`config.mk`:
```
export PLATFORM = ihp-sg13g2
export DESIGN_NAME = tt_sweep_collector_flat
export DESIGN_NICKNAME = d
export VERILOG_FILES = /design/src/rtl/tt_pkg.sv /design/src/rtl/tt_sweep_collector_if.sv /design/src/rtl/tt_idx_delay.sv /design/src/rtl/tt_sweep_collector.sv /design/src/flat_wrapper.sv
export SDC_FILE = /design/constraint.sdc
export NUM_CORES = 1
export LEC_CHECK = 0
export BUFFER_PORTS_ARGS = -buffer_cell sg13g2_buf_2
export CORE_MARGIN = 20
export CORE_UTILIZATION = 41
export CTS_CLUSTER_DIAMETER = 80
export DETAILED_ROUTE_END_ITERATION = 8
export MAX_ROUTING_LAYER = Metal4
export PLACE_DENSITY = 0.62
export SLEW_MARGIN = 25
export SYNTH_ARGS = -nofsm -noshare
export SYNTH_HDL_FRONTEND = slang
export SYNTH_HIERARCHICAL = 1
export SYNTH_SLANG_ARGS = --single-unit
```
`constraint.sdc`:
```
create_clock -name clk -period 2.05 [get_ports clk]
set_input_delay 0.3075 -clock clk [delete_from_list [all_inputs] [get_ports clk]]
set_output_delay 0.3075 -clock clk [all_outputs]
set_load 0.05 [all_outputs]
```
`src/rtl/tt_pkg.sv`:
```
// tt_pkg: shared sizes, FSM state encoding and pattern index type for the truth-table sweeper
package tt_pkg;
  localparam int NUM_IN = 7;
  localparam int TT_W = 2 ** NUM_IN;
  typedef enum logic [1:0] {IDLE, SWEEP, DRAIN, DONE} state_e;
  typedef logic [NUM_IN-1:0] idx_t;
endpackage

```
`src/rtl/tt_sweep_collector_if.sv`:
```
// tt_sweep_collector_if: control, pattern drive and result bundle between collector and its user
interface tt_sweep_collector_if #(parameter int NUM_IN = tt_pkg::NUM_IN);
  localparam int TT_W = 2 ** NUM_IN;
  logic start;
  logic abort;
  logic f_out;
  logic res_ready;
  logic [NUM_IN-1:0] pat;
  logic pat_valid;
  logic busy;
  logic res_valid;
  logic [TT_W-1:0] tt;
  logic [NUM_IN:0] ones;
  modport master (input start, abort, f_out, res_ready, output pat, pat_valid, busy, res_valid, tt, ones);
  modport slave (output start, abort, f_out, res_ready, input pat, pat_valid, busy, res_valid, tt, ones);
endinterface

```
`src/rtl/tt_idx_delay.sv`:
```
// tt_idx_delay: LAT-deep {valid, idx} shift pipeline aligning pattern indices with a registered DUT
module tt_idx_delay #(
  parameter int W = 7,
  parameter int LAT = 0
) (
  input  logic         clk,
  input  logic         rst_n,
  input  logic         clr,
  input  logic         in_v,
  input  logic [W-1:0] in_idx,
  output logic         out_v,
  output logic [W-1:0] out_idx
);
  if (LAT == 0) begin : g_wire
    logic unused_ctl;
    assign unused_ctl = ^{clk, rst_n, clr};
    assign out_v = in_v;
    assign out_idx = in_idx;
  end else begin : g_pipe
    logic [LAT-1:0] v_q, v_d;
    logic [W-1:0] idx_q [LAT];
    logic [W-1:0] idx_d [LAT];
    // shift one stage per cycle; clr kills every in-flight valid
    always_comb begin
      v_d[0] = in_v & ~clr;
      idx_d[0] = in_idx;
      for (int i = 1; i < LAT; i++) begin
        v_d[i] = v_q[i-1] & ~clr;
        idx_d[i] = idx_q[i-1];
      end
    end
    // pipeline registers
    always_ff @(posedge clk or negedge rst_n) begin
      if (!rst_n) begin
        v_q <= '0;
        for (int i = 0; i < LAT; i++) idx_q[i] <= '0;
      end else begin
        v_q <= v_d;
        for (int i = 0; i < LAT; i++) idx_q[i] <= idx_d[i];
      end
    end
    assign out_v = v_q[LAT-1];
    assign out_idx = idx_q[LAT-1];
  end
endmodule

```
`src/rtl/tt_sweep_collector.sv`:
```
// tt_sweep_collector: sweeps all input patterns through a function and packs its outputs into a truth table
module tt_sweep_collector
  import tt_pkg::*;
#(
  parameter int LAT = 0
) (
  input logic clk,
  input logic rst_n,
  tt_sweep_collector_if.master bus
);
  localparam logic [1:0] ST_IDLE = IDLE;
  localparam logic [1:0] ST_SWEEP = SWEEP;
  localparam logic [1:0] ST_DRAIN = DRAIN;
  localparam logic [1:0] ST_DONE = DONE;
  localparam idx_t PAT_LAST = idx_t'(TT_W - 1);
  localparam int CW = LAT > 1 ? $clog2(LAT) : 1;
  localparam logic [CW-1:0] DRAIN_LAST = CW'(LAT > 0 ? LAT - 1 : 0);

  logic [1:0] state_q, state_d;
  idx_t pat_q, pat_d;
  logic pat_valid_q, pat_valid_d;
  logic busy_q, busy_d;
  logic res_valid_q, res_valid_d;
  logic [CW-1:0] cnt_q, cnt_d;
  logic [TT_W-1:0] tt_q, tt_d;
  logic [NUM_IN:0] ones_q, ones_d;
  logic abort_now, ack, clr, cap_v;
  idx_t cap_idx;

  assign abort_now = bus.abort && state_q != ST_IDLE;
  assign ack = res_valid_q && bus.res_ready;

  tt_idx_delay #(.W(NUM_IN), .LAT(LAT)) u_delay (
    .clk(clk),
    .rst_n(rst_n),
    .clr(clr),
    .in_v(pat_valid_q),
    .in_idx(pat_q),
    .out_v(cap_v),
    .out_idx(cap_idx)
  );

  // sweep FSM: pattern counter, drain timer and result handshake; abort wins over everything
  always_comb begin
    state_d = state_q;
    pat_d = pat_q;
    pat_valid_d = 1'b0;
    res_valid_d = 1'b0;
    cnt_d = cnt_q;
    clr = 1'b0;
    if (abort_now) begin
      state_d = ST_IDLE;
      pat_d = '0;
      clr = 1'b1;
    end else if (state_q == ST_IDLE) begin
      if (bus.start) begin
        state_d = ST_SWEEP;
        pat_d = '0;
        pat_valid_d = 1'b1;
        clr = 1'b1;
      end
    end else if (state_q == ST_SWEEP) begin
      pat_d = pat_q + 1'b1;
      cnt_d = '0;
      pat_valid_d = pat_q != PAT_LAST;
      if (pat_q == PAT_LAST) state_d = LAT > 0 ? ST_DRAIN : ST_DONE;
    end else if (state_q == ST_DRAIN) begin
      cnt_d = cnt_q + 1'b1;
      if (cnt_q == DRAIN_LAST) state_d = ST_DONE;
    end else begin
      res_valid_d = !ack;
      if (ack) state_d = ST_IDLE;
    end
    busy_d = state_d == ST_SWEEP || state_d == ST_DRAIN;
  end

  // capture by delayed index so bit placement is independent of latency
  always_comb begin
    tt_d = clr ? '0 : tt_q;
    ones_d = clr ? '0 : ones_q;
    if (!clr && cap_v) begin
      tt_d[cap_idx] = bus.f_out;
      ones_d = ones_q + (NUM_IN + 1)'(bus.f_out);
    end
  end

  // state and result registers
  always_ff @(posedge clk or negedge rst_n) begin
    if (!rst_n) begin
      state_q <= ST_IDLE;
      pat_q <= '0;
      pat_valid_q <= 1'b0;
      busy_q <= 1'b0;
      res_valid_q <= 1'b0;
      cnt_q <= '0;
      tt_q <= '0;
      ones_q <= '0;
    end else begin
      state_q <= state_d;
      pat_q <= pat_d;
      pat_valid_q <= pat_valid_d;
      busy_q <= busy_d;
      res_valid_q <= res_valid_d;
      cnt_q <= cnt_d;
      tt_q <= tt_d;
      ones_q <= ones_d;
    end
  end

  assign bus.pat = pat_q;
  assign bus.pat_valid = pat_valid_q;
  assign bus.busy = busy_q;
  assign bus.res_valid = res_valid_q;
  assign bus.tt = tt_q;
  assign bus.ones = ones_q;
endmodule

```
`src/flat_wrapper.sv`:
```
// flat-port wrapper written by rule: the top's interface ports become plain ports
module tt_sweep_collector_flat import tt_pkg::*;
#(
  parameter int LAT = 0
)
  (clk, rst_n, bus_start, bus_abort, bus_f_out, bus_res_ready, bus_pat, bus_pat_valid, bus_busy, bus_res_valid, bus_tt, bus_ones);
  tt_sweep_collector_if bus_i ();
  input logic clk;
  input logic rst_n;
  input wire logic [$bits(bus_i.start)-1:0] bus_start;
  input wire logic [$bits(bus_i.abort)-1:0] bus_abort;
  input wire logic [$bits(bus_i.f_out)-1:0] bus_f_out;
  input wire logic [$bits(bus_i.res_ready)-1:0] bus_res_ready;
  output wire logic [$bits(bus_i.pat)-1:0] bus_pat;
  output wire logic [$bits(bus_i.pat_valid)-1:0] bus_pat_valid;
  output wire logic [$bits(bus_i.busy)-1:0] bus_busy;
  output wire logic [$bits(bus_i.res_valid)-1:0] bus_res_valid;
  output wire logic [$bits(bus_i.tt)-1:0] bus_tt;
  output wire logic [$bits(bus_i.ones)-1:0] bus_ones;
  assign bus_i.start = bus_start;
  assign bus_i.abort = bus_abort;
  assign bus_i.f_out = bus_f_out;
  assign bus_i.res_ready = bus_res_ready;
  assign bus_pat = bus_i.pat;
  assign bus_pat_valid = bus_i.pat_valid;
  assign bus_busy = bus_i.busy;
  assign bus_res_valid = bus_i.res_valid;
  assign bus_tt = bus_i.tt;
  assign bus_ones = bus_i.ones;
  tt_sweep_collector #(.LAT(LAT)) u_core (.clk(clk), .rst_n(rst_n), .bus(bus_i));
endmodule
```
==> out/summary.txt, run 1 <==
CTS root buf - buf_8
CP Data Required Time - 2.30 ns
share of the synthesized area in the top cell type - 52.4%
first-pass GRT wire length - 53,100 um
Main synth FF type - dfrbpq_1
GR Util Metal2 - 21.2%
clk sink count - 149
worst r2r dst - u_core/bus.tt[79]
gr usage total - 12.7%
Fin. Hold Viols - 0
max-slew violations - 0
vias in the first global route - 7,349
largest net degree at the start of global routing - 17
post-CTS setup buffers - 0
placed instance area - 15,200 um^2
Max VDD drop - 14,300 uV
clock-pin transition on the worst setup and hold timing paths - 0.03 ns
Post-CTS Hold Buffers - 0
failing checks - fanout limit
Net Count, Synth - 856
status - complete, but fails checks
chip width - 224 um
CP Data Arrival Time - 1.82 ns
initial DRC count - 390
Min Clock Period, post-route - 1.57 ns
Rows - 48
Metal4 Usage GRT - 0.443%
inserted tap cell count - 0
#FFs+latches synth - 149
Top Usage Layer GRT - Metal2
via count - 7,239
Pleak - 1130 nW
count of final setup violators - 0
antenna violations before repair - 0
Post-CTS Resized - 0
HP Class - input pin to flip-flop
max-fanout violation count - 1
Synth area leaders - dfrbpq_1 (52%), a21oi_1 (8.4%), o21ai_1 (7.1%)
Placed Cells - 1,020
unrepaired setup endpoints after global routing - false
count leader, synth - dfrbpq_1
mapped cell area - 13,900 um^2
cell depth of the worst flop-to-flop path - 7
Pwr per Cell Area - 475 nW/um^2
die area - 50,300 um^2
measured slew at the worst slew-check pin - 0.442 ns
reg-to-reg slack, setup - 0.48 ns
area grow syn2layout - 20.0%
Syn Inst Count - 850
Crit. Startpoint - u_core/bus.pat[0]
YS warnings - 5
worst r2r src - u_core/bus.pat[0]
Die Ht - 224 um
Finished Cell Area - 16,700 um^2
final WL - 35,600 um
drt first pass iters - 4
sequential element share of the synthesized area - 52.4%
max_cap viols - 0
ant diodes - 0
Syn Area/Cell - 16.4 um^2
worst clock skew - 0.00732 ns
global-route track usage on Metal3 - 15.7%
Max Clk Rate - 637 MHz
Worst setup EP type - flip-flop
total CTS buffers - 49
maximum buffer depth of the clock tree - 3
Max Fanout on Critical Path - 8
crit path capture - u_core/bus.tt[79]
routed len/inst - 33.0 um
Yosys cell types - 34
Starting Density - 41.8%
synth cell count leaders - dfrbpq_1 (149), a21oi_1 (129), o21ai_1 (109), nand3_1 (89), nand2_1 (48)
Clock Latency Late Sink - 0.37 ns
gpl congestion - 0.675
CTS tree - done
share of layout cells above drive strength 1 - 21.4%
post-route ant nets - 0
Max-slew headroom - 82.4%
Tot Pwr - 0.00795 W
vias per cell - 6.70
CP startpoint kind - flip-flop
CP Class - flip-flop to flip-flop
final period utilization - 76.6%
final hold slack - 0.154 ns
IO Pins - 152
post-DP HPWL - 27,000 um
Core ar. - 33,400 um^2
area leader, netlist - dfrbpq_1
final cell count without fillers - 1,080
PortBufs - 151
nets@finish - 1,077
GRT overflow - 0
H-tree levels - 5
setup TNS - 0 ns
DRC Markers - 0
-- cell type report --
class / count / area, um^2
inverter: 5 / 27.2
sequential: 149 / 7300
multi-input combinational: 598 / 5590
clock inverter: 11 / 59.9
fill: 1951 / 16600
clock buffer: 49 / 1500
timing repair buffer: 268 / 2240
-- report_power, final --
group | switching, W | internal [W]
Sequential | 0.0000350 | 0.00400
Combinational | 0.000407 | 0.000133
Clock | 0.00105 | 0.00233
Total | 0.00149 | 0.00646
-- worst min path at each step --
stage / startpoint / end / slack (ns) / cells after the start
3_5_place_dp: u_core/bus.tt[83] / u_core/bus.tt[83] / 0.29 / 2
3_3_place_gp: u_core/bus.tt[118] / u_core/bus.tt[118] / 0.29 / 2
5_1_grt: bus_abort / u_core/bus.pat[1] / 0.14 / 2
2_1_floorplan: u_core/cnt_q / u_core/cnt_q / 0.28 / 2
4_1_cts: bus_abort / u_core/bus.pat[1] / 0.14 / 2
6_report: bus_abort / u_core/bus.pat[1] / 0.15 / 2
-- kinds of logic (layout without fill, tap and decap cells) --
logic type,after synthesis,count (layout),share of synthesized area (%)
compound gates,243,243,15.9
xor+xnor,8,8,0.833
buf+inv,103,333,7.51
flops,149,149,52.4
mux,9,9,1.17
simple gates,338,338,22.2
-- layout by cell type (no fill, tap or decap), drive strengths merged --
cell type and n:
a21o 3, a21oi 129, a22oi 2, and2 6, and3 1, and4 2
buf 317, dfrbpq 149, inv 16, mux2 9, nand2 53, nand2b 43
nand3 89, nand3b 3, nand4 25, nor2 42, nor2b 15, nor3 30
nor4 9, o21ai 109, or2 15, or3 4, or4 1, xnor2 1
xor2 7
-- stage by stage --
stage          util, %  setup WS (ns)
2_1_floorplan        -          0.729
3_3_place_gp      45.4          0.579
3_5_place_dp      45.4          0.511
4_1_cts           50.1          0.495
5_1_grt           50.1          0.345
6_report          50.1          0.480
-- state kept, by name (all words and copies together), names as in the netlist --
name                  count
u_core/bus.tt           128
u_core/bus.ones           8
u_core/bus.pat            7
u_core/state_q            2
u_core/bus.busy           1
u_core/bus.pat_valid      1
u_core/bus.res_valid      1
u_core/cnt_q              1
-- worst max-delay path, stage by stage (launching register included) --
cell	delay [ns]
dfrbpq_1	0.27
buf_2	0.15
nand3_1	0.36
buf_4	0.20
buf_1	0.11
nor4_1	0.16
nand2b_1	0.12
a21oi_1	0.06
-- per-layer routing --
| metal | vias to the layer above | wire (um) |
|---|---|---|
| Metal5 | - | 0 |
| Metal4 | 0 | 1130 |
| Metal3 | 194 | 17000 |
| Metal2 | 3505 | 17400 |
| Metal1 | 3540 | - |
Power figures use the tool's default switching activity.
==> run 2: changes to the inputs <==
--- a/config.mk
+++ b/config.mk
@@ -5,13 +5,14 @@
 export SDC_FILE = /design/constraint.sdc
 export NUM_CORES = 1
 export LEC_CHECK = 0
+export ABC_AREA = 1
 export BUFFER_PORTS_ARGS = -buffer_cell sg13g2_buf_2
 export CORE_MARGIN = 20
 export CORE_UTILIZATION = 41
 export CTS_CLUSTER_DIAMETER = 80
 export DETAILED_ROUTE_END_ITERATION = 8
 export MAX_ROUTING_LAYER = Metal4
-export PLACE_DENSITY = 0.62
+export PLACE_DENSITY = 0.63
 export SLEW_MARGIN = 25
 export SYNTH_ARGS = -nofsm -noshare
 export SYNTH_HDL_FRONTEND = slang
==> constraint.sdc (replaced) <==
create_clock -name clk -period 1.36 [get_ports clk]
set_input_delay 0.204 -clock clk [delete_from_list [all_inputs] [get_ports clk]]
set_output_delay 0.204 -clock clk [all_outputs]
set_load 0.05 [all_outputs]
==> run 2 against run 1 <==
The flow still finishes with violations (fanout limit). Critical path depth rose by 5. Utilization rose by 2.8 points. Cell count rose by 24%. Maximum frequency rose by 21%. First-iteration DRC count fell by 25%. Worst hold slack got worse by 0.079 ns. Highest routed layer unchanged. Combinational power rose by 120%. Global-route usage fell by 0.81 points. Via count rose by 7.9%. Largest cell class unchanged. Register-to-register slack got worse by 0.42 ns. Clock skew fell by 0.0013 ns.
==> out/summary.txt, run 2 <==
status - complete, but fails checks
failing checks - fanout limit
max_cap viols - 0
total CTS buffers - 49
compound-gate portion of the synthesized area - 1.79%
Yosys cell types - 22
drt first pass iters - 5
Metal2 WL - 18,200 um
most frequent cells in the layout - nand2_1 (315), buf_2 (198), dfrbpq_1 (148)
count of final setup violators - 0
#FFs+latches synth - 149
CP Class - flip-flop to flip-flop
multiplexer share of the synthesized area - 0%
clk sink count - 149
IO Pins - 152
via count - 7,810
Min Clock Period, post-route - 1.30 ns
max-fanout violation count - 1
Max Clk Rate - 771 MHz
main combinational cell family by area after synthesis - simple AND/OR/NAND/NOR gates
post-DP HPWL - 27,000 um
largest net degree at the start of global routing - 17
Main synth FF type - dfrbpq_1
Post-Place Worst Slack - -0.0334 ns
Worst setup EP type - flip-flop
measured slew at the worst slew-check pin - 0.279 ns
area leader, netlist - dfrbpq_1
worst path cell trace - nor2_2 -> nor2_2 -> nor2_2 -> nand2_2 -> nor3_2 -> buf_8 -> buf_2 -> buf_8 -> buf_4 -> nand3_1 -> nand2_1 -> nand2_1
final WL - 35,500 um
max-slew violations - 0
Starting Density - 42.5%
Rows - 49
Largest register FFs - 128
post-route ant nets - 0
CTS root buf - buf_8
clock-pin transition on the worst setup and hold timing paths - 0.03 ns
die area - 53,400 um^2
CP Data Arrival Time - 1.54 ns
first-pass GRT wire length - 53,500 um
synth cell count leaders - nand2_1 (315), dfrbpq_1 (149), nand3_1 (137), nor2b_1 (132), buf_1 (69)
maximum buffer depth of the clock tree - 3
mapped cell area - 15,000 um^2
PortBufs - 151
initial DRC count - 291
GRT overflow - 0
setup TNS - 0 ns
Syn Inst Count - 1,028
worst clock skew - 0.00606 ns
simple-gate share of the synthesized area - 40.4%
antenna violations before repair - 0
inserted tap cell count - 0
wire length on Metal4 - 924 um
Clock Latency Late Sink - 0.37 ns
Critical Path Max Stage Delay - 0.21 ns
Syn Area/Cell - 14.6 um^2
WP buf/inv - 4
Synth area leaders - dfrbpq_1 (49%), nand2_1 (15%), nand3_1 (8.3%)
final period utilization - 95.3%
Die Ht - 231 um
sequential element share of the synthesized area - 48.7%
share of layout cells above drive strength 1 - 23.2%
vias per cell - 5.83
CP top delay family - simple AND/OR/NAND/NOR gates
routed len/inst - 26.5 um
Metal3 WL - 16,400 um
Core ar. - 35,300 um^2
final core utilization - 52.9%
Max VDD drop - 82,500 uV
CP startpoint kind - flip-flop
count leader, synth - nand2_1
Fin. Hold Viols - 0
Max Fanout on Critical Path - 7
Pwr per Cell Area - 663 nW/um^2
ant diodes - 0
Pleak - 1140 nW
Tot Pwr - 0.0124 W
most used cell along the critical path - nor2_2
CTS tree - done
nets@finish - 1,337
DRC Markers - 0
CP Data Required Time - 1.61 ns
area grow syn2layout - 24.7%
gr usage total - 11.9%
Post-CTS Hold Buffers - 0
number of fill cells - 2,084
HP Class - input pin to asynchronous set/reset pin
Max-slew headroom - 88.9%
H-tree levels - 5
crit path max-delay cell type - dfrbpq_1
fin worst setup slack - 0.0635 ns
final hold slack - 0.0752 ns
vias in the first global route - 7,783
YS warnings - 5
post-synthesis xor/xnor area fraction - 0%
share of the synthesized area in the top cell type - 48.7%
gpl congestion - 0.646
commonest non-fill, non-tap cell in the layout - nand2_1
Net Count, Synth - 1,034
chip width - 231 um
==> run 2: cell count changes after synthesis, moves of 29 or more <==
cell and change:
nand2_1 +267, nor2b_1 +121, a21oi_1 -111, o21ai_1 -100, nand2b_1 -42, nand3_1 +48, inv_1 +29, nand4_1 +41
==> run 2: worst reg2reg max path, stage by stage, from the launching register on <==
cell      delay, ns
dfrbpq_1       0.21
nor2_2         0.10
nor2_2         0.05
nor2_2         0.07
nand2_2        0.08
nor3_2         0.12
buf_8          0.11
buf_2          0.08
buf_8          0.07
buf_4          0.11
nand3_1        0.07
nand2_1        0.04
nand2_1        0.05
==> run 2: per-stage QoR <==
step | std cells | instance area (um^2)
2_1_floorplan | 1028 | 15000
3_3_place_gp | 1273 | 17000
3_5_place_dp | 1273 | 17000
4_1_cts | 1335 | 18600
5_1_grt | 1340 | 18700
6_report | 1340 | 18700
==> run 2: cells by family after synthesis <==
logic type             count (synthesis)
AND/OR/NAND/NOR                      713
flip-flops                           149
buffers and inverters                137
AO/OA/AOI/OAI                         29
==> run 2: final cells by class <==
type	instances	area, um^2	share of cell area [%]
multi-input cells	742	6350	34.0
clock inverters	11	59.9	0.320
inverters	34	187	1.00
clock buffers	49	1500	8.05
repair buffers	355	3280	17.5
flip-flops and latches	149	7300	39.1
==> run 2: timing repair <==
| action | CTS | global route |
|---|---|---|
| endpoints found under the setup margin | 17 | 67 |
| gates resized for setup | 3 | 18 |
| pin swaps | 0 | 4 |
| setup buffers | 2 | 5 |
| gates cloned | 0 | 0 |
==> run 2: final timing paths <==
check / startpoint / endpoint / slack (ns) / depth (start not counted)
worst min-delay path: rst_n / u_core/bus.tt[99] / 0.08 / 1
max in group asynchronous: rst_n / u_core/bus.tt[50] / 0.78 / 4
worst max-delay path: u_core/state_q[1] / u_core/bus.tt[57] / 0.06 / 12
min in group clk: bus_res_ready / u_core/bus.res_valid / 0.09 / 3
worst min register to register: u_core/bus.ones[2] / u_core/bus.ones[2] / 0.31 / 2
worst max register to register: u_core/state_q[1] / u_core/bus.tt[57] / 0.06 / 12
==> run 2: power breakdown <==
part / switching [W] / total (W) / internal, W
combinational: 0.000891 / 0.00121 / 0.000316
sequential: 0.0000552 / 0.00608 / 0.00602
clock: 0.00159 / 0.00510 / 0.00351
total: 0.00253 / 0.0124 / 0.00985
==> run 2: routing by layer <==
layer,part of all wire (%),track usage (%),up-vias
Metal3,46,14.2,140
Metal4,2.6,0.0893,0
Metal5,0,-,-
Metal2,51,20.7,3597
Metal1,-,-,4073
==> run 3: changes to the inputs <==
--- a/config.mk
+++ b/config.mk
@@ -8,11 +8,12 @@
 export ABC_AREA = 1
 export BUFFER_PORTS_ARGS = -buffer_cell sg13g2_buf_2
 export CORE_MARGIN = 20
-export CORE_UTILIZATION = 41
+export CORE_UTILIZATION = 40
+export CTS_BUF_LIST = sg13g2_buf_8
 export CTS_CLUSTER_DIAMETER = 80
 export DETAILED_ROUTE_END_ITERATION = 8
 export MAX_ROUTING_LAYER = Metal4
-export PLACE_DENSITY = 0.63
+export PLACE_DENSITY = 0.6
 export SLEW_MARGIN = 25
 export SYNTH_ARGS = -nofsm -noshare
 export SYNTH_HDL_FRONTEND = slang
==> constraint.sdc (replaced) <==
create_clock -name clk -period 1.5 [get_ports clk]
set_input_delay 0.225 -clock clk [delete_from_list [all_inputs] [get_ports clk]]
set_output_delay 0.225 -clock clk [all_outputs]
set_load 0.05 [all_outputs]
==> run 3 against run 2 <==
The flow still finishes with violations (fanout limit). Cell area shrank 3.4%. Sequential share of layout area grew 1.4 points. Die area grew 2.1%. Non-clock buffer count shrank 9. Count of clock-buffer cells in the layout is the same. Sequential power shrank 9.5%. Sequential cell count is the same. Worst hold slack gained 0.10 ns. Clock skew grew 0.0081 ns. Clock power shrank 27%. Register-to-register slack is essentially flat. Power shrank 17%. Critical endpoint is now u_core/bus.tt[11]. Highest routed layer unchanged.
==> out/summary.txt, run 3 (synthesis gave the netlist of run 2 again) <==
reg-to-reg slack, setup - 0.07 ns
Fin. Hold Viols - 0
maximum buffer depth of the clock tree - 3
CTS root buf - buf_8
most frequent cells in the layout - nand2_1 (315), buf_2 (186), dfrbpq_1 (149)
Critical Path Max Stage Delay - 0.24 ns
CP Data Arrival Time - 1.62 ns
number of fill cells - 2,234
inserted tap cell count - 0
Max Fanout on Critical Path - 8
first-pass GRT wire length - 54,100 um
wire length on Metal4 - 925 um
status - complete, but fails checks
fin worst setup slack - 0.0658 ns
final hold slack - 0.179 ns
largest net degree at the start of global routing - 17
CTS tree - done
CP startpoint kind - flip-flop
area grow syn2layout - 20.4%
ant diodes - 0
GRT overflow - 0
final cell count without fillers - 1,331
post-route ant nets - 0
DRC Markers - 0
Clock Latency Late Sink - 0.31 ns
chip width - 234 um
Max-slew headroom - 89.2%
max-slew violations - 0
nets@finish - 1,328
clk sink count - 149
Metal3 WL - 16,400 um
Metal2 WL - 17,900 um
Post-Place Worst Slack - -0.105 ns
commonest non-fill, non-tap cell in the layout - nand2_1
initial DRC count - 375
Placed Cells - 1,268
routed len/inst - 26.5 um
total CTS buffers - 49
final period utilization - 95.6%
unrepaired setup endpoints after global routing - false
Pwr per Cell Area - 571 nW/um^2
CP Class - flip-flop to flip-flop
Pleak - 1230 nW
CP Data Required Time - 1.69 ns
clock-pin transition on the worst setup and hold timing paths - 0.02 ns
most used cell along the critical path - nor2_2
Min Clock Period, post-route - 1.43 ns
share of layout cells above drive strength 1 - 21.1%
post-DP HPWL - 27,300 um
CP top delay family - simple AND/OR/NAND/NOR gates
die area - 54,600 um^2
gr usage total - 11.9%
count of final setup violators - 0
WP buf/inv - 2
Die Ht - 234 um
H-tree levels - 5
failing checks - fanout limit
worst clock skew - 0.0142 ns
Rows - 50
Starting Density - 41.1%
vias in the first global route - 7,884
Max VDD drop - 9640 uV
Core ar. - 36,500 um^2
Worst setup EP type - flip-flop
vias per cell - 5.83
PortBufs - 151
Largest register FFs - 128
final WL - 35,300 um
IO Pins - 152
gpl congestion - 0.638
max-fanout violation count - 1
max_cap viols - 0
measured slew at the worst slew-check pin - 0.272 ns
antenna violations before repair - 0
Max Clk Rate - 697 MHz
drt first pass iters - 5
crit path max-delay cell type - dfrbpq_1
worst path cell trace - nor2_2 -> nor2_2 -> nor2_2 -> nor2_2 -> nand3_1 -> buf_1 -> nor2_2 -> buf_4 -> nand3_1 -> nand2_1
HP Class - input pin to flip-flop
via count - 7,755
==> run 3: cell types whose count changed in the layout (fill, tap and decap cells not counted), sizes merged <==
cell | before | now
buf | 404 | 395
==> run 3: where the power goes <==
group	switching, W	internal, W
sequential	0.0000453	0.00546
combinational	0.000821	0.000270
clock	0.00129	0.00241
==> run 3: what timing repair did <==
| action | CTS | global route |
|---|---|---|
| resized for setup | 1 | 7 |
| pin swaps | 0 | 1 |
| hold buffers | 0 | 0 |
| endpoints found under the setup margin | 4 | 29 |
| endpoints found under the hold margin | 0 | 0 |
| setup buffers | 0 | 3 |
==> run 3: worst paths after layout <==
check / from / end / cells past startpoint
worst max-delay path: u_core/state_q[0] / u_core/bus.tt[11] / 10
max in group asynchronous: rst_n / u_core/bus.pat[0] / 3
worst min-delay path: bus_f_out / u_core/bus.tt[127] / 3
min in group asynchronous: rst_n / u_core/bus.tt[86] / 1
worst min register to register: u_core/bus.ones[2] / u_core/bus.ones[2] / 2
worst max register to register: u_core/state_q[0] / u_core/bus.tt[11] / 10
==> run 3: through the flow <==
step | power, W | util, % | cell area [um^2] | setup TNS (ns)
floorplan | 0.00618 | - | 15000 | 0
global placement | 0.00662 | 45.9 | 16800 | 0
detailed placement | 0.00663 | 46.0 | 16800 | -0.440
CTS | 0.0103 | 49.3 | 18000 | 0
global route | 0.0106 | 49.5 | 18000 | 0
finish | 0.0103 | 49.5 | 18000 | 0
==> run 3: worst reg2reg max path: stages (launching register included) <==
cell	delay, ns
dfrbpq_1	0.24
nor2_2	0.08
nor2_2	0.12
nor2_2	0.07
nor2_2	0.07
nand3_1	0.08
buf_1	0.15
nor2_2	0.18
buf_4	0.17
nand3_1	0.11
nand2_1	0.06
==> run 3: cell type report <==
class | count | area [um^2] | share of cell area [%]
sequential | 149 | 7300 | 40.4
clock inverter | 11 | 59.9 | 0.332
clock buffer | 49 | 1160 | 6.40
timing repair buffer | 346 | 3010 | 16.7
multi-input combinational | 742 | 6340 | 35.1
inverter | 34 | 185 | 1.03
==> run 3: per-layer routing <==
| layer | part of all wire [%] | vias to the layer above | GRT usage, % |
|---|---|---|---|
| Metal5 | 0 | - | - |
| Metal3 | 47 | 152 | 14.2 |
| Metal2 | 51 | 3539 | 20.9 |
| Metal1 | - | 4064 | - |
| Metal4 | 2.6 | 0 | 0 |
